[config.mk]
export PLATFORM = asap7
export DESIGN_NAME = hist_accum_ctrl_flat
export DESIGN_NICKNAME = d
export VERILOG_FILES = /design/src/rtl/hist_pkg.sv /design/src/rtl/hist_accum_ctrl_if.sv /design/src/rtl/hist_out_fifo.sv /design/src/rtl/hist_accum_ctrl.sv /design/src/flat_wrapper.sv
export SDC_FILE = /design/constraint.sdc
export NUM_CORES = 1
export LEC_CHECK = 0
export ABC_AREA = 1
export CAP_MARGIN = 25
export CORE_AREA = 1 1 19.1 19.3
export CORNER = BC
export DETAILED_ROUTE_END_ITERATION = 8
export DIE_AREA = 0 0 20.1 20.3
export DONT_BUFFER_PORTS = 1
export PLACE_DENSITY_LB_ADDON = 0.05
export SYNTH_ARGS = -nofsm -noshare
export SYNTH_HDL_FRONTEND = slang
export SYNTH_SLANG_ARGS = --single-unit
[constraint.sdc]
# times in ps, capacitances in fF
create_clock -name clk_i -period 588 [get_ports clk_i]
set_input_delay 88.2 -clock clk_i [delete_from_list [all_inputs] [get_ports clk_i]]
set_output_delay 88.2 -clock clk_i [all_outputs]
set_load 3 [all_outputs]
[src/rtl/hist_pkg.sv]
// hist_pkg: shared constants and state encoding
// for the histogram SRAM sequencer.
package hist_pkg;

  localparam int HIST_DW   = 17;
  localparam int HIST_AW   = 8;
  localparam int HIST_BINS = 1 << HIST_AW;
  localparam int HIST_MAX  = (1 << HIST_DW) - 1;

  typedef enum logic [2:0] {
    IDLE,
    CLEAR,
    ACCUM,
    DRAIN,
    READOUT
  } state_e;

endpackage

[src/rtl/hist_accum_ctrl_if.sv]
// hist_accum_ctrl_if: pixel-in and histogram-out
// valid/ready streams of the histogram sequencer.
interface hist_accum_ctrl_if
  import hist_pkg::*;
#(
  parameter int ADDR_WIDTH = HIST_AW,
  parameter int DATA_WIDTH = HIST_DW
);

  logic                  pix_valid_i;
  logic                  pix_ready_o;
  logic [ADDR_WIDTH-1:0] pix_bin_i;
  logic                  pix_last_i;

  logic                  hist_valid_o;
  logic                  hist_ready_i;
  logic [ADDR_WIDTH-1:0] hist_bin_o;
  logic [DATA_WIDTH-1:0] hist_count_o;
  logic                  hist_last_o;

  modport master (
    output pix_valid_i, pix_bin_i, pix_last_i,
    output hist_ready_i,
    input  pix_ready_o,
    input  hist_valid_o, hist_bin_o,
    input  hist_count_o, hist_last_o
  );

  modport slave (
    input  pix_valid_i, pix_bin_i, pix_last_i,
    input  hist_ready_i,
    output pix_ready_o,
    output hist_valid_o, hist_bin_o,
    output hist_count_o, hist_last_o
  );

endinterface

[src/rtl/hist_out_fifo.sv]
// hist_out_fifo: 2-entry valid/ready FIFO that
// decouples SRAM read latency from the consumer.
module hist_out_fifo #(
  parameter int WIDTH = 26
) (
  input  logic             clk_i,
  input  logic             rstn_i,
  input  logic             push_i,
  input  logic [WIDTH-1:0] data_i,
  input  logic             pop_i,
  output logic             valid_o,
  output logic [WIDTH-1:0] data_o,
  output logic [1:0]       count_o
);

  logic [WIDTH-1:0] mem_q [2];
  logic             wptr_q;
  logic             rptr_q;
  logic [1:0]       cnt_q;
  logic             do_push;
  logic             do_pop;

  assign valid_o = (cnt_q != 2'd0);
  assign data_o  = mem_q[rptr_q];
  assign count_o = cnt_q;
  assign do_push = push_i && (cnt_q != 2'd2);
  assign do_pop  = pop_i && valid_o;

  always_ff @(posedge clk_i or negedge rstn_i) begin
    if (!rstn_i) begin
      mem_q[0] <= '0;
      mem_q[1] <= '0;
      wptr_q   <= 1'b0;
      rptr_q   <= 1'b0;
      cnt_q    <= 2'd0;
    end else begin
      if (do_push) begin
        mem_q[wptr_q] <= data_i;
        wptr_q        <= ~wptr_q;
      end
      if (do_pop) begin
        rptr_q <= ~rptr_q;
      end
      cnt_q <= cnt_q + 2'(do_push) - 2'(do_pop);
    end
  end

endmodule

[src/rtl/hist_accum_ctrl.sv]
// hist_accum_ctrl: clears, accumulates and reads out
// a 256-bin histogram held in a 1R1W SRAM macro.
module hist_accum_ctrl
  import hist_pkg::*;
#(
  parameter int DATA_WIDTH = HIST_DW,
  parameter int ADDR_WIDTH = HIST_AW
) (
  input  logic                  clk_i,
  input  logic                  rstn_i,
  input  logic                  start_i,
  hist_accum_ctrl_if.slave      bus,
  output logic                  busy_o,
  output logic                  done_o,
  output logic                  sram_csb0_o,
  output logic [ADDR_WIDTH-1:0] sram_addr0_o,
  output logic [DATA_WIDTH-1:0] sram_din0_o,
  output logic                  sram_csb1_o,
  output logic [ADDR_WIDTH-1:0] sram_addr1_o,
  input  logic [DATA_WIDTH-1:0] sram_dout1_i
);

  localparam logic [DATA_WIDTH-1:0] CNT_MAX  = '1;
  localparam logic [ADDR_WIDTH-1:0] BIN_LAST = '1;
  localparam int FW = ADDR_WIDTH + DATA_WIDTH + 1;

  state_e                state_q, state_d;
  logic [ADDR_WIDTH-1:0] cnt_q, cnt_d;
  logic                  rd_all_q, rd_all_d;
  logic                  s1_v_q;
  logic [ADDR_WIDTH-1:0] s1_bin_q;
  logic                  w_v_q;
  logic [ADDR_WIDTH-1:0] w_bin_q;
  logic [DATA_WIDTH-1:0] w_val_q;
  logic                  rd_v_q;
  logic [ADDR_WIDTH-1:0] rd_bin_q;
  logic                  done_q;

  logic                  accept;
  logic                  pop;
  logic                  issue;
  logic                  fin;
  logic [DATA_WIDTH-1:0] old_val;
  logic [DATA_WIDTH-1:0] new_val;
  logic [1:0]            fifo_cnt;
  logic                  fifo_valid;
  logic [FW-1:0]         fifo_head;
  logic [ADDR_WIDTH-1:0] head_bin;
  logic [DATA_WIDTH-1:0] head_cnt;
  logic                  head_last;

  assign accept  = (state_q == ACCUM) && bus.pix_valid_i;
  // W holds the write that lands on the same edge as this read
  assign old_val = (w_v_q && (w_bin_q == s1_bin_q))
                 ? w_val_q : sram_dout1_i;
  assign new_val = (old_val == CNT_MAX)
                 ? old_val : old_val + DATA_WIDTH'(1);

  assign pop   = fifo_valid && bus.hist_ready_i;
  assign issue = (state_q == READOUT) && !rd_all_q
              && (({1'b0, fifo_cnt} + {2'b00, rd_v_q}
                  - {2'b00, pop}) < 3'd2);
  assign fin   = (state_q == READOUT) && pop && head_last;

  assign {head_bin, head_cnt, head_last} = fifo_head;

  assign bus.pix_ready_o  = (state_q == ACCUM);
  assign bus.hist_valid_o = fifo_valid;
  assign bus.hist_bin_o   = head_bin;
  assign bus.hist_count_o = head_cnt;
  assign bus.hist_last_o  = fifo_valid && head_last;
  assign busy_o           = (state_q != IDLE);
  assign done_o           = done_q;

  always_comb begin
    state_d      = state_q;
    cnt_d        = cnt_q;
    rd_all_d     = rd_all_q;
    sram_csb0_o  = 1'b1;
    sram_addr0_o = '0;
    sram_din0_o  = '0;
    sram_csb1_o  = 1'b1;
    sram_addr1_o = '0;
    if (s1_v_q) begin
      sram_csb0_o  = 1'b0;
      sram_addr0_o = s1_bin_q;
      sram_din0_o  = new_val;
    end
    unique case (state_q)
      IDLE: begin
        if (start_i) begin
          state_d = CLEAR;
          cnt_d   = '0;
        end
      end
      CLEAR: begin
        sram_csb0_o  = 1'b0;
        sram_addr0_o = cnt_q;
        sram_din0_o  = '0;
        cnt_d        = cnt_q + ADDR_WIDTH'(1);
        if (cnt_q == BIN_LAST) state_d = ACCUM;
      end
      ACCUM: begin
        if (accept) begin
          sram_csb1_o  = 1'b0;
          sram_addr1_o = bus.pix_bin_i;
          if (bus.pix_last_i) state_d = DRAIN;
        end
      end
      DRAIN: begin
        // W empties on the same edge S1 is seen empty
        if (!s1_v_q) begin
          state_d  = READOUT;
          cnt_d    = '0;
          rd_all_d = 1'b0;
        end
      end
      READOUT: begin
        if (issue) begin
          sram_csb1_o  = 1'b0;
          sram_addr1_o = cnt_q;
          cnt_d        = cnt_q + ADDR_WIDTH'(1);
          if (cnt_q == BIN_LAST) rd_all_d = 1'b1;
        end
        if (fin) state_d = IDLE;
      end
      default: state_d = IDLE;
    endcase
  end

  always_ff @(posedge clk_i or negedge rstn_i) begin
    if (!rstn_i) begin
      state_q  <= IDLE;
      cnt_q    <= '0;
      rd_all_q <= 1'b0;
      s1_v_q   <= 1'b0;
      s1_bin_q <= '0;
      w_v_q    <= 1'b0;
      w_bin_q  <= '0;
      w_val_q  <= '0;
      rd_v_q   <= 1'b0;
      rd_bin_q <= '0;
      done_q   <= 1'b0;
    end else begin
      state_q  <= state_d;
      cnt_q    <= cnt_d;
      rd_all_q <= rd_all_d;
      s1_v_q   <= accept;
      s1_bin_q <= bus.pix_bin_i;
      w_v_q    <= s1_v_q;
      w_bin_q  <= s1_bin_q;
      w_val_q  <= new_val;
      rd_v_q   <= issue;
      if (issue) rd_bin_q <= cnt_q;
      done_q   <= fin;
    end
  end

  hist_out_fifo #(
    .WIDTH (FW)
  ) u_fifo (
    .clk_i   (clk_i),
    .rstn_i  (rstn_i),
    .push_i  (rd_v_q),
    .data_i  ({rd_bin_q, sram_dout1_i, rd_bin_q == BIN_LAST}),
    .pop_i   (pop),
    .valid_o (fifo_valid),
    .data_o  (fifo_head),
    .count_o (fifo_cnt)
  );

endmodule

[src/flat_wrapper.sv]
// flat-port wrapper written by rule: the top's interface ports become plain ports
module hist_accum_ctrl_flat import hist_pkg::*;
#(
  parameter int DATA_WIDTH = HIST_DW,
  parameter int ADDR_WIDTH = HIST_AW
)
  (clk_i, rstn_i, start_i, busy_o, done_o, sram_csb0_o, sram_addr0_o, sram_din0_o, sram_csb1_o, sram_addr1_o, sram_dout1_i, bus_pix_valid_i, bus_pix_bin_i, bus_pix_last_i, bus_hist_ready_i, bus_pix_ready_o, bus_hist_valid_o, bus_hist_bin_o, bus_hist_count_o, bus_hist_last_o);
  hist_accum_ctrl_if #(.ADDR_WIDTH(ADDR_WIDTH), .DATA_WIDTH(DATA_WIDTH)) bus_i ();
  input  logic clk_i;
  input  logic rstn_i;
  input  logic start_i;
  output logic busy_o;
  output logic done_o;
  output logic sram_csb0_o;
  output logic [ADDR_WIDTH-1:0] sram_addr0_o;
  output logic [DATA_WIDTH-1:0] sram_din0_o;
  output logic sram_csb1_o;
  output logic [ADDR_WIDTH-1:0] sram_addr1_o;
  input  logic [DATA_WIDTH-1:0] sram_dout1_i;
  input wire logic [$bits(bus_i.pix_valid_i)-1:0] bus_pix_valid_i;
  input wire logic [$bits(bus_i.pix_bin_i)-1:0] bus_pix_bin_i;
  input wire logic [$bits(bus_i.pix_last_i)-1:0] bus_pix_last_i;
  input wire logic [$bits(bus_i.hist_ready_i)-1:0] bus_hist_ready_i;
  output wire logic [$bits(bus_i.pix_ready_o)-1:0] bus_pix_ready_o;
  output wire logic [$bits(bus_i.hist_valid_o)-1:0] bus_hist_valid_o;
  output wire logic [$bits(bus_i.hist_bin_o)-1:0] bus_hist_bin_o;
  output wire logic [$bits(bus_i.hist_count_o)-1:0] bus_hist_count_o;
  output wire logic [$bits(bus_i.hist_last_o)-1:0] bus_hist_last_o;
  assign bus_i.pix_valid_i = bus_pix_valid_i;
  assign bus_i.pix_bin_i = bus_pix_bin_i;
  assign bus_i.pix_last_i = bus_pix_last_i;
  assign bus_i.hist_ready_i = bus_hist_ready_i;
  assign bus_pix_ready_o = bus_i.pix_ready_o;
  assign bus_hist_valid_o = bus_i.hist_valid_o;
  assign bus_hist_bin_o = bus_i.hist_bin_o;
  assign bus_hist_count_o = bus_i.hist_count_o;
  assign bus_hist_last_o = bus_i.hist_last_o;
  hist_accum_ctrl #(.DATA_WIDTH(DATA_WIDTH), .ADDR_WIDTH(ADDR_WIDTH)) u_core (.clk_i(clk_i), .rstn_i(rstn_i), .start_i(start_i), .bus(bus_i), .busy_o(busy_o), .done_o(done_o), .sram_csb0_o(sram_csb0_o), .sram_addr0_o(sram_addr0_o), .sram_din0_o(sram_din0_o), .sram_csb1_o(sram_csb1_o), .sram_addr1_o(sram_addr1_o), .sram_dout1_i(sram_dout1_i));
endmodule
==> metrics, run 1 <==
DRC errors left=0; min cycle time layout=~530 ps; post-CTS sizing=0; DRT Pass-1 Iters=3; Worst R2R Path Depth=11; Die Span Y=20.3 um; proportion of layout cells with a drive suffix above 1=14.6%; fin. max-slew vios=0; Clk pin slew, worst setup/hold paths=11 ps; Crit-path slowest cell=NAND3x1; crit path DAT=approximately 440 ps; synth warn=1; number of max-cap violations=0; Die ar.=408 um^2; net total in the final layout=817; DRT Wirelength=2.27 mm; buffer levels on the longest clock path=2; RD Place Congestion=around 0.54; worst min path class=in2async; Compound-Gate Fraction of Synth Area=20.0%; Slew HR=a little over a quarter; Critical Path Sink=sram_din0_o[13]; XOR/XNOR Fraction of Synth Area=3.69%; Root Buffer=BUFx4; Worst EP required=500 ps; First DRT Iteration DRCs=roughly 110; largest net degree at the start of global routing=114; worst r2r src=u_core.s1_bin_q[6]; Setup WS pre-CTS=129 ps; Hold-fix buffers, CTS=0; GRT Resource Usage Total=under 10%; power share of the sequential group=31.0%; Post-Synthesis Cell Area=~97 um^2; clock share of power=between 50% and 60%; die width=20.1 um; worst hold margin=6.73 ps; Avg WL per Cell=2.44 um; total internal power=between 400 and 500 uW; Stages on worst setup path=10; Power Density=6260 nW/um^2; Leak=52.4 nW; first-pass GRT wire length=~3.4 mm; unique cell type count in the Yosys netlist=33; vias in the first global route=5758; launch point of the critical path=u_core.s1_bin_q[6]; cells after synthesis=684; total grt overflow=0; actual slew at the worst max-slew pin=~230 ps; clock latency on the worst-skew pair=65 ps; std cell rows=67; Worst Setup End Kind=output port; Final Setup Violations=0; Setup Skew=approximately 6.7 ps; post-synthesis sequential area ratio=44.3%; htree depth=4; Crit Path Max Fanout=32; Core Footprint=326 um^2; Comb pwr share=17.3%; Tot Pwr=676 uW; CTS tree=built; Worst R2R End=u_core.w_val_q[13]; fin worst setup slack=62.9 ps; final hold viol count=0; post-synthesis simple-gate area fraction=25.4%; #FFs+latches synth=about 110; CP dominant cell by count=NOR2x1; cell family with most CP delay=simple AND/OR/NAND/NOR gates; vias per cell=6.54; CP Buf/Inv Count=0; top_reg_cell synth=DFFASRHQNx1; Initial Util=29.6%; VDD IR max=approximately 2 mV; Final ANT Viol Nets=0; r2r setup slk=211 ps; CTS sink cnt=113; Fmax=1900 MHz; Post-CTS Setup Inserts=0; Ant. Diodes=0; Worst setup SP type=flop; most area-consuming cells after synthesis=DFFASRHQNx1, NOR2x1, NAND2x1; via count=6103; period utilisation layout=about nine tenths; Area growth syn-to-layout=11.5%; CP Cell Sequence=XOR2x2 -> NOR2x1 -> NAND3x1 -> OAI21x1 -> NAND2x1 -> NOR2x1 -> NAND2x2 -> NOR2x2 -> NAND3x2 -> AOI21x1; number of CTS-inserted buffers=17; Layout fillers=about 1600; Port Buffer Count=0; Adder-Cell Fraction of Synth Area=0%; Net Sw Frac=about 32%; Yosys top cell area share=between 40% and 50%; RSZ-0062 raised after global routing=false; CP peak stage delay=between 70 and 80 ps; setup TNS=0 ps; Crit Path Class=reg2out; Async SR Flop Fraction=100%; IO Pins=96; run status=finished clean; switching pwr=219 uW; largest family of logic cells by synthesized area=simple AND/OR/NAND/NOR gates; Mapped Avg Cell Area=0.141 um^2; Final HPWL DP=1.62 mm; area leader, netlist=DFFASRHQNx1
[logic make-up (layout without fill, tap and decap cells)]
logic type / Yosys count / after routing
simple gates: 255 / 255
compound gates: 185 / 185
flops: 113 / 113
buf+inv: 108 / 111
xor+xnor: 22 / 22
other cells: 1 / 113
[power by group through the flow]
stage,Combinational [mW],Sequential (mW),Clock [mW]
after global placement,0.117,0.213,0
after detailed placement,0.117,0.213,0
after global routing,0.123,0.210,0.366
after floorplan,0.107,0.212,0
final,0.117,0.209,0.350
after CTS,0.117,0.210,0.356
[Yosys cell counts (all sizes together) (2+ instances only)]
cell type    n
DFFASRHQN  113
NOR2        94
NAND2       89
AO21        77
INV         76
AOI21       45
OAI21       38
AND2        35
BUF         32
NAND3       20
XOR2        19
AND3        12
OA21        12
AO32         8
XNOR2        3
OAI22        2
[sequential cells by signal, summed over array words and instances (netlist names), 2 cells and up]
name / flops
u_core.w_val_q: 17
u_core.u_fifo.count_o: 2
u_core.u_fifo.mem_q: 52
u_core.w_bin_q: 8
u_core.state_q: 3
u_core.cnt_q: 8
u_core.rd_bin_q: 8
u_core.s1_bin_q: 8
[cell usage in the layout, fill, tap and decap left out, drive strengths merged]
cell type and n:
AOI221 1, DFFASRHQN 113, AND3 12, AND2 35
BUF 28, TIEHI 113, XNOR2 3, OAI21 38
AOI21 45, OR4 1, AO22 1, NOR3 1
NAND3 20, INV 83, OR5 1, OA211 1
OR2 1, NOR2 94, XOR2 19, OAI22 2
OA21 12, AO32 8, AO21 77, OR3 1
NAND2 89
[cell type report]
| cell class | count | area, um^2 | share of cell area (%) |
|---|---|---|---|
| inverters | 76 | 3.37 | 3.12 |
| tie cells | 113 | 4.94 | 4.58 |
| clock inverters | 7 | 0.569 | 0.527 |
| flip-flops and latches | 113 | 42.8 | 39.7 |
| well taps | 134 | 3.91 | 3.62 |
| multi-input cells | 462 | 47.5 | 44.0 |
| clock buffers | 25 | 4.53 | 4.20 |
| repair buffers | 3 | 0.262 | 0.243 |
[metrics by stage]
| stage | util (%) | cells | cell area, um^2 |
|---|---|---|---|
| after floorplan | - | 796 | 102 |
| after global placement | 31.5 | 901 | 103 |
| after detailed placement | 31.5 | 901 | 103 |
| after CTS | 33.1 | 933 | 108 |
| after global routing | 33.1 | 933 | 108 |
| final | 33.1 | 933 | 108 |
[worst min-delay path by stage]
stage	slack (ps)	cells after the start	end	from
after floorplan	37	1	u_core.w_bin_q[0]	u_core.s1_bin_q[0]
after global placement	40	1	u_core.w_bin_q[3]	u_core.s1_bin_q[3]
after detailed placement	41	1	u_core.w_bin_q[3]	u_core.s1_bin_q[3]
after CTS	6	0	u_core.cnt_q[2]	rstn_i
after global routing	1	0	u_core.cnt_q[0]	rstn_i
final	7	0	u_core.cnt_q[2]	rstn_i
[per-layer routing]
layer / GRT usage, % / routed length (um) / up-vias
M7: 0 / 0 / -
M6: 0 / 0 / 0
M5: 2.46 / 88 / 0
M4: 2.71 / 155 / 67
M3: 14.3 / 1160 / 227
M2: 14.3 / 868 / 3523
M1: - / - / 2286
Power figures use the tool's default switching activity.
==> run 2: changes to the inputs <==
--- a/config.mk
+++ b/config.mk
@@ -12,6 +12,7 @@
 export DETAILED_ROUTE_END_ITERATION = 8
 export DIE_AREA = 0 0 20.1 20.3
 export DONT_BUFFER_PORTS = 1
+export GPL_TIMING_DRIVEN = 0
 export PLACE_DENSITY_LB_ADDON = 0.05
 export SYNTH_ARGS = -nofsm -noshare
 export SYNTH_HDL_FRONTEND = slang
==> run 2 against run 1 <==
  * Global-route usage up 0.43 points
  * Sequential share of layout area down 1.2 points
  * Combinational power about the same
  * Non-clock buffer count up 29
  * Clock power up 8.3%
  * Worst hold slack better by 0.30 ps
  * Fmax up 19%
  * Critical path depth up 2
  * Via count up 3.9%
  * Total power up 4.4%
  * Die area unchanged
  * Highest routed layer unchanged
==> metrics, run 2 (synthesized netlist as in run 1, its figures left out) <==
run status=finished clean; die width=20.1 um; Hold-fix buffers, CTS=0; Final HPWL DP=about 1.8 mm; Die Span Y=20.3 um; CTS tree=built; proportion of layout cells with a drive suffix above 1=17.6%; std cell rows=67; Layout fillers=1600; Crit Path Class=reg2out; Worst setup SP type=flop; htree depth=4; number of CTS-inserted buffers=17; number of max-cap violations=0; CP Cell Sequence=XOR2x2 -> NOR2x1 -> NAND3x1 -> BUFx6f -> OAI21x1 -> NAND2x1 -> NOR2x1 -> NAND2x2 -> NOR2x2 -> NAND3x2 -> BUFx6f -> AOI21x1; final hold viol count=0; via count=around 6300; VDD IR max=1.93 mV; Worst R2R End=u_core.w_val_q[14]; vias in the first global route=6047; crit path DAT=353 ps; min cycle time layout=between 400 and 500 ps; Crit Path Max Fanout=10; Final Setup Violations=0; Root Buffer=BUFx4; Initial Util=between 20 and 30%; Area growth syn-to-layout=14.9%; fin. max-slew vios=0; first-pass GRT wire length=3.61 mm; Leak=about 57 nW; vias per cell=6.59; Avg WL per Cell=2.49 um; buffer levels on the longest clock path=2; IO Pins=96; r2r setup slk=290 ps; Die ar.=408 um^2; Worst EP required=500 ps; Port Buffer Count=0; period utilisation layout=approximately three quarters; RSZ-0062 raised after global routing=false; largest registers=u_core.u_fifo.mem_q (52), u_core.w_val_q (17); Crit-path slowest cell=DFFASRHQNx1; GRT Resource Usage Total=7.36%; DP Area=106 um^2; DRT Pass-1 Iters=4; worst min path class=in2async; CP peak stage delay=49 ps; worst r2r src=u_core.s1_bin_q[5]; First DRT Iteration DRCs=90; most frequent cells in the layout=DFFASRHQNx1, TIEHIx1, NOR2x1; Power Density=roughly 6400 nW/um^2; max FFs per register=52; actual slew at the worst max-slew pin=262 ps; Post-CTS Setup Inserts=0; setup TNS=0 ps; Fmax=2260 MHz; CTS sink cnt=113; CP Buf/Inv Count=2; largest register by flop count=u_core.u_fifo.mem_q; largest net degree at the start of global routing=114; clock latency on the worst-skew pair=between 60 and 70 ps; RD Place Congestion=0.553; DRT Wirelength=around 2.4 mm; DRC errors left=0; Core Footprint=326 um^2; total grt overflow=0; post-CTS sizing=0; Slew HR=18.1%; Worst R2R Path Depth=14; cell family with most CP delay=simple AND/OR/NAND/NOR gates; Clk pin slew, worst setup/hold paths=12 ps; design area=111 um^2; net total in the final layout=846; Ant. Diodes=0; Setup Skew=5.70 ps; Final ANT Viol Nets=0; Worst Setup End Kind=output port
## run 2: power by group
group	internal [mW]	switching (mW)
clock	0.248	0.131
combinational	0.0419	0.0753
sequential	0.197	0.0122
total	0.487	0.219
## run 2: per-layer routing
| metal | vias up | wire [um] | global-route usage [%] | share of wire, % |
|---|---|---|---|---|
| M7 | - | 0 | 0 | 0 |
| M6 | 0 | 0 | 0 | 0 |
| M5 | 0 | 104 | 2.59 | 4.3 |
| M4 | 77 | 158 | 2.54 | 6.6 |
| M3 | 285 | 1190 | 15.1 | 50 |
| M2 | 3638 | 939 | 15.7 | 39 |
| M1 | 2344 | - | - | - |
## run 2: worst max path at each step
stage | start | end | slack, ps | cells past startpoint
final | u_core.s1_bin_q[4] | sram_din0_o[1] | 146 | 12
after global placement | u_core.s1_bin_q[4] | sram_din0_o[0] | 213 | 12
after CTS | u_core.s1_bin_q[4] | sram_din0_o[1] | 142 | 12
after global routing | u_core.s1_bin_q[4] | sram_din0_o[1] | 126 | 12
after floorplan | u_core.s1_bin_q[4] | sram_din0_o[10] | 241 | 12
after detailed placement | u_core.s1_bin_q[4] | sram_din0_o[1] | 212 | 12
## run 2: cell type report
cell class,instances,area (um^2),area share (%)
buffer,32,3.00,2.70
clock inverter,5,0.423,0.380
sequential,113,42.8,38.5
multi-input combinational,462,47.5,42.7
tap,134,3.91,3.52
tie,113,4.94,4.45
inverter,76,3.37,3.03
clock buffer,27,5.16,4.64
## run 2: through the flow
| stage | util (%) | hold slack (ps) | cells | total power [mW] | worst slack (ps) |
|---|---|---|---|---|---|
| 2_1_floorplan | - | 36.7 | 796 | 0.319 | 241 |
| 3_3_place_gp | 32.3 | 38.3 | 930 | 0.331 | 213 |
| 3_5_place_dp | 32.3 | 39.6 | 930 | 0.331 | 212 |
| 4_1_cts | 34.1 | 6.50 | 962 | 0.713 | 142 |
| 5_1_grt | 34.1 | 5.01 | 962 | 0.730 | 126 |
| 6_report | 34.1 | 7.03 | 962 | 0.706 | 146 |
==> run 3: changes to the inputs <==
--- a/config.mk
+++ b/config.mk
@@ -5,12 +5,12 @@
 export SDC_FILE = /design/constraint.sdc
 export NUM_CORES = 1
 export LEC_CHECK = 0
-export ABC_AREA = 1
+export ABC_AREA = 0
 export CAP_MARGIN = 25
-export CORE_AREA = 1 1 19.1 19.3
+export CORE_AREA = 1 1 18.8 19
 export CORNER = BC
 export DETAILED_ROUTE_END_ITERATION = 8
-export DIE_AREA = 0 0 20.1 20.3
+export DIE_AREA = 0 0 19.8 20
 export DONT_BUFFER_PORTS = 1
 export GPL_TIMING_DRIVEN = 0
 export PLACE_DENSITY_LB_ADDON = 0.05
==> constraint.sdc (replaced) <==
# times in ps, capacitances in fF
create_clock -name clk_i -period 450 [get_ports clk_i]
set_input_delay 67.5 -clock clk_i [delete_from_list [all_inputs] [get_ports clk_i]]
set_output_delay 67.5 -clock clk_i [all_outputs]
set_load 3 [all_outputs]
==> run 3 against run 2 <==
  * Non-clock buffer count up 29
  * Total power grew to 2.7 times the previous value
  * Core utilization up 0.22 points
  * Sequential cell count did not move
  * Area after synthesis shrank 3.9%
  * Critical path type unchanged
  * Highest routed layer unchanged
==> metrics, run 3 <==
min cycle time layout=408 ps; Mapped Avg Cell Area=0.140 um^2; Post-CTS Setup Inserts=0; largest register by flop count=u_core.u_fifo.mem_q; net total in the final layout=844; Leak=55.7 nW; unique cell type count in the Yosys netlist=40; std cell rows=66; Worst EP required=383 ps; CP Buf/Inv Count=2; Worst Setup End Kind=output port; GRT Resource Usage Total=7.40%; final hold viol count=0; Avg WL per Cell=between 2 and 3 um; Post-Synthesis Cell Area=~93 um^2; WL M2=approximately 940 um; DRT Pass-1 Iters=4; area leader, netlist=DFFASRHQNx1; Crit Path Max Fanout=10; vias in the first global route=5979; max FFs per register=52; worst min path class=in2reg; period utilisation layout=around 91%; Die Span Y=20 um; RSZ-0062 raised after global routing=false; setup TNS=0 ps; Die ar.=396 um^2; number of CTS-inserted buffers=17; Crit Path Class=reg2out; Yosys top cell area share=46.1%; Clk pin slew, worst setup/hold paths=11 ps; CP Cell Sequence=OR2x2 -> AO221x2 -> NOR3x2 -> NAND2x2 -> BUFx6f -> BUFx2 -> AO21x1 -> NAND2x1 -> XNOR2x2 -> OA21x2; vias per cell=between 6 and 7; Worst setup SP type=flop; die width=19.8 um; Fmax=around 2400 MHz; Slew HR=a little under half; Detail Route M3 WL=1.21 mm; CTS tree=built; DRC errors left=0; Root Buffer=BUFx4; First DRT Iteration DRCs=between 100 and 150; Ant. Diodes=0; actual slew at the worst max-slew pin=roughly 170 ps; most frequent cells in the layout=DFFASRHQNx1, TIEHIx1, OA21x2; first-pass GRT wire length=3.53 mm; DRT Wirelength=2.40 mm; Core Footprint=about 320 um^2; Final ANT Viol Nets=0; cell family with most CP delay=compound AO/OA/AOI/OAI gates; Power Density=17300 nW/um^2; RD Place Congestion=0.543; largest registers=u_core.u_fifo.mem_q (52), u_core.w_val_q (17); Setup Skew=5.19 ps; total grt overflow=0; post-synthesis sequential area ratio=roughly 46%; Hold-fix buffers, CTS=11; run status=finished clean; cells after synthesis=663; htree depth=4; number of max-cap violations=0; clock latency on the worst-skew pair=65 ps; synth warn=1; fin. max-slew vios=0; Port Buffer Count=0; count leader, synth=DFFASRHQNx1; Layout fillers=1545; most area-consuming cells after synthesis=DFFASRHQNx1, OA21x2, AO21x1; Crit-path slowest cell=DFFASRHQNx1; CP peak stage delay=between 50 and 60 ps; via count=6547; VDD IR max=3.49 mV; top_reg_cell synth=DFFASRHQNx1; Tot Pwr=~1.9 mW; #FFs+latches synth=roughly 110; Async SR Flop Fraction=100%; proportion of layout cells with a drive suffix above 1=between 30% and 40%; IO Pins=96; Area growth syn-to-layout=16.7%; largest net degree at the start of global routing=78; buffer levels on the longest clock path=2; Final HPWL DP=roughly 1.7 mm; Initial Util=29.4%; Final Setup Violations=0; CTS sink cnt=approximately 110; most frequent cells after synthesis=DFFASRHQNx1, OA21x2, INVx1, AO21x1, NAND2x1; M4 routed WL=182 um; crit path DAT=341 ps
[run 3: cell count changes after synthesis, moves of 13 or more]
cell / change
NAND3x1: -17
AOI21x1: -38
OR3x1: +27
BUFx2: +13
NOR2x1: -64
OAI21x1: -14
NAND2x1: -29
OA21x2: +69
OR2x2: +14
[run 3: kinds of logic (layout without fill, tap and decap cells)]
| logic type | count (synthesis) | after routing | synth area share (%) |
|---|---|---|---|
| flip-flops | 113 | 113 | 46.1 |
| AO/OA/AOI/OAI | 206 | 206 | 22.9 |
| XOR/XNOR | 17 | 17 | 2.93 |
| AND/OR/NAND/NOR | 208 | 208 | 20.7 |
| other | 1 | 113 | 0.0471 |
| buffers and inverters | 118 | 167 | 7.36 |
[run 3: worst paths after layout]
| path | startpoint | endpoint | slack [ps] | cells past startpoint |
|---|---|---|---|---|
| setup reg to reg | u_core.s1_bin_q[5] | u_core.w_val_q[5] | 161 | 10 |
| hold / removal | sram_dout1_i[15] | u_core.u_fifo.mem_q[42] | 5 | 1 |
| setup / recovery | u_core.s1_bin_q[5] | sram_din0_o[8] | 42 | 10 |
| min in group asynchronous | rstn_i | u_core.u_fifo.mem_q[15] | 5 | 1 |
| max in group asynchronous | rstn_i | u_core.w_bin_q[4] | 385 | 1 |
| hold reg to reg | u_core.s1_bin_q[6] | u_core.w_bin_q[6] | 40 | 1 |
[run 3: where the power goes]
part           switching (mW)  internal [mW]  leakage, nW
Sequential             0.0752          0.519         12.9
Combinational           0.460          0.354         37.9
Clock                   0.160          0.315         4.90
Total                   0.695           1.19         55.7
[run 3: layer usage]
metal / share of wire [%] / global-route usage [%] / vias up
M7: 0 / 0 / -
M3: 50 / 15.2 / 290
M4: 7.6 / 3.12 / 78
M6: 0 / 0 / 0
M5: 2.9 / 2.02 / 0
M2: 39 / 15.8 / 3782
M1: - / - / 2397
[run 3: layout make-up]
type                            count  area [um^2]  area share, %
Multi-Input combinational cell    431         43.2           39.8
Sequential cell                   113         42.8           39.5
Clock buffer                       28         5.16           4.76
Tie cell                          113         4.94           4.55
Tap cell                          132         3.85           3.55
Buffer                             42         3.51           3.24
Inverter                           76         3.32           3.06
Timing Repair Buffer               19         1.49           1.37
Clock inverter                      2        0.160          0.148
[run 3: per-stage QoR]
stage	std cells	instance area (um^2)	hold WS, ps	setup WS [ps]	util, %
floorplan	775	97.9	37.6	131	-
global placement	907	102	39.9	108	32.1
detailed placement	907	102	40.2	107	32.1
CTS	948	108	0.0140	37.3	34.1
global route	956	109	0.202	25.4	34.3
finish	956	109	4.63	41.7	34.3
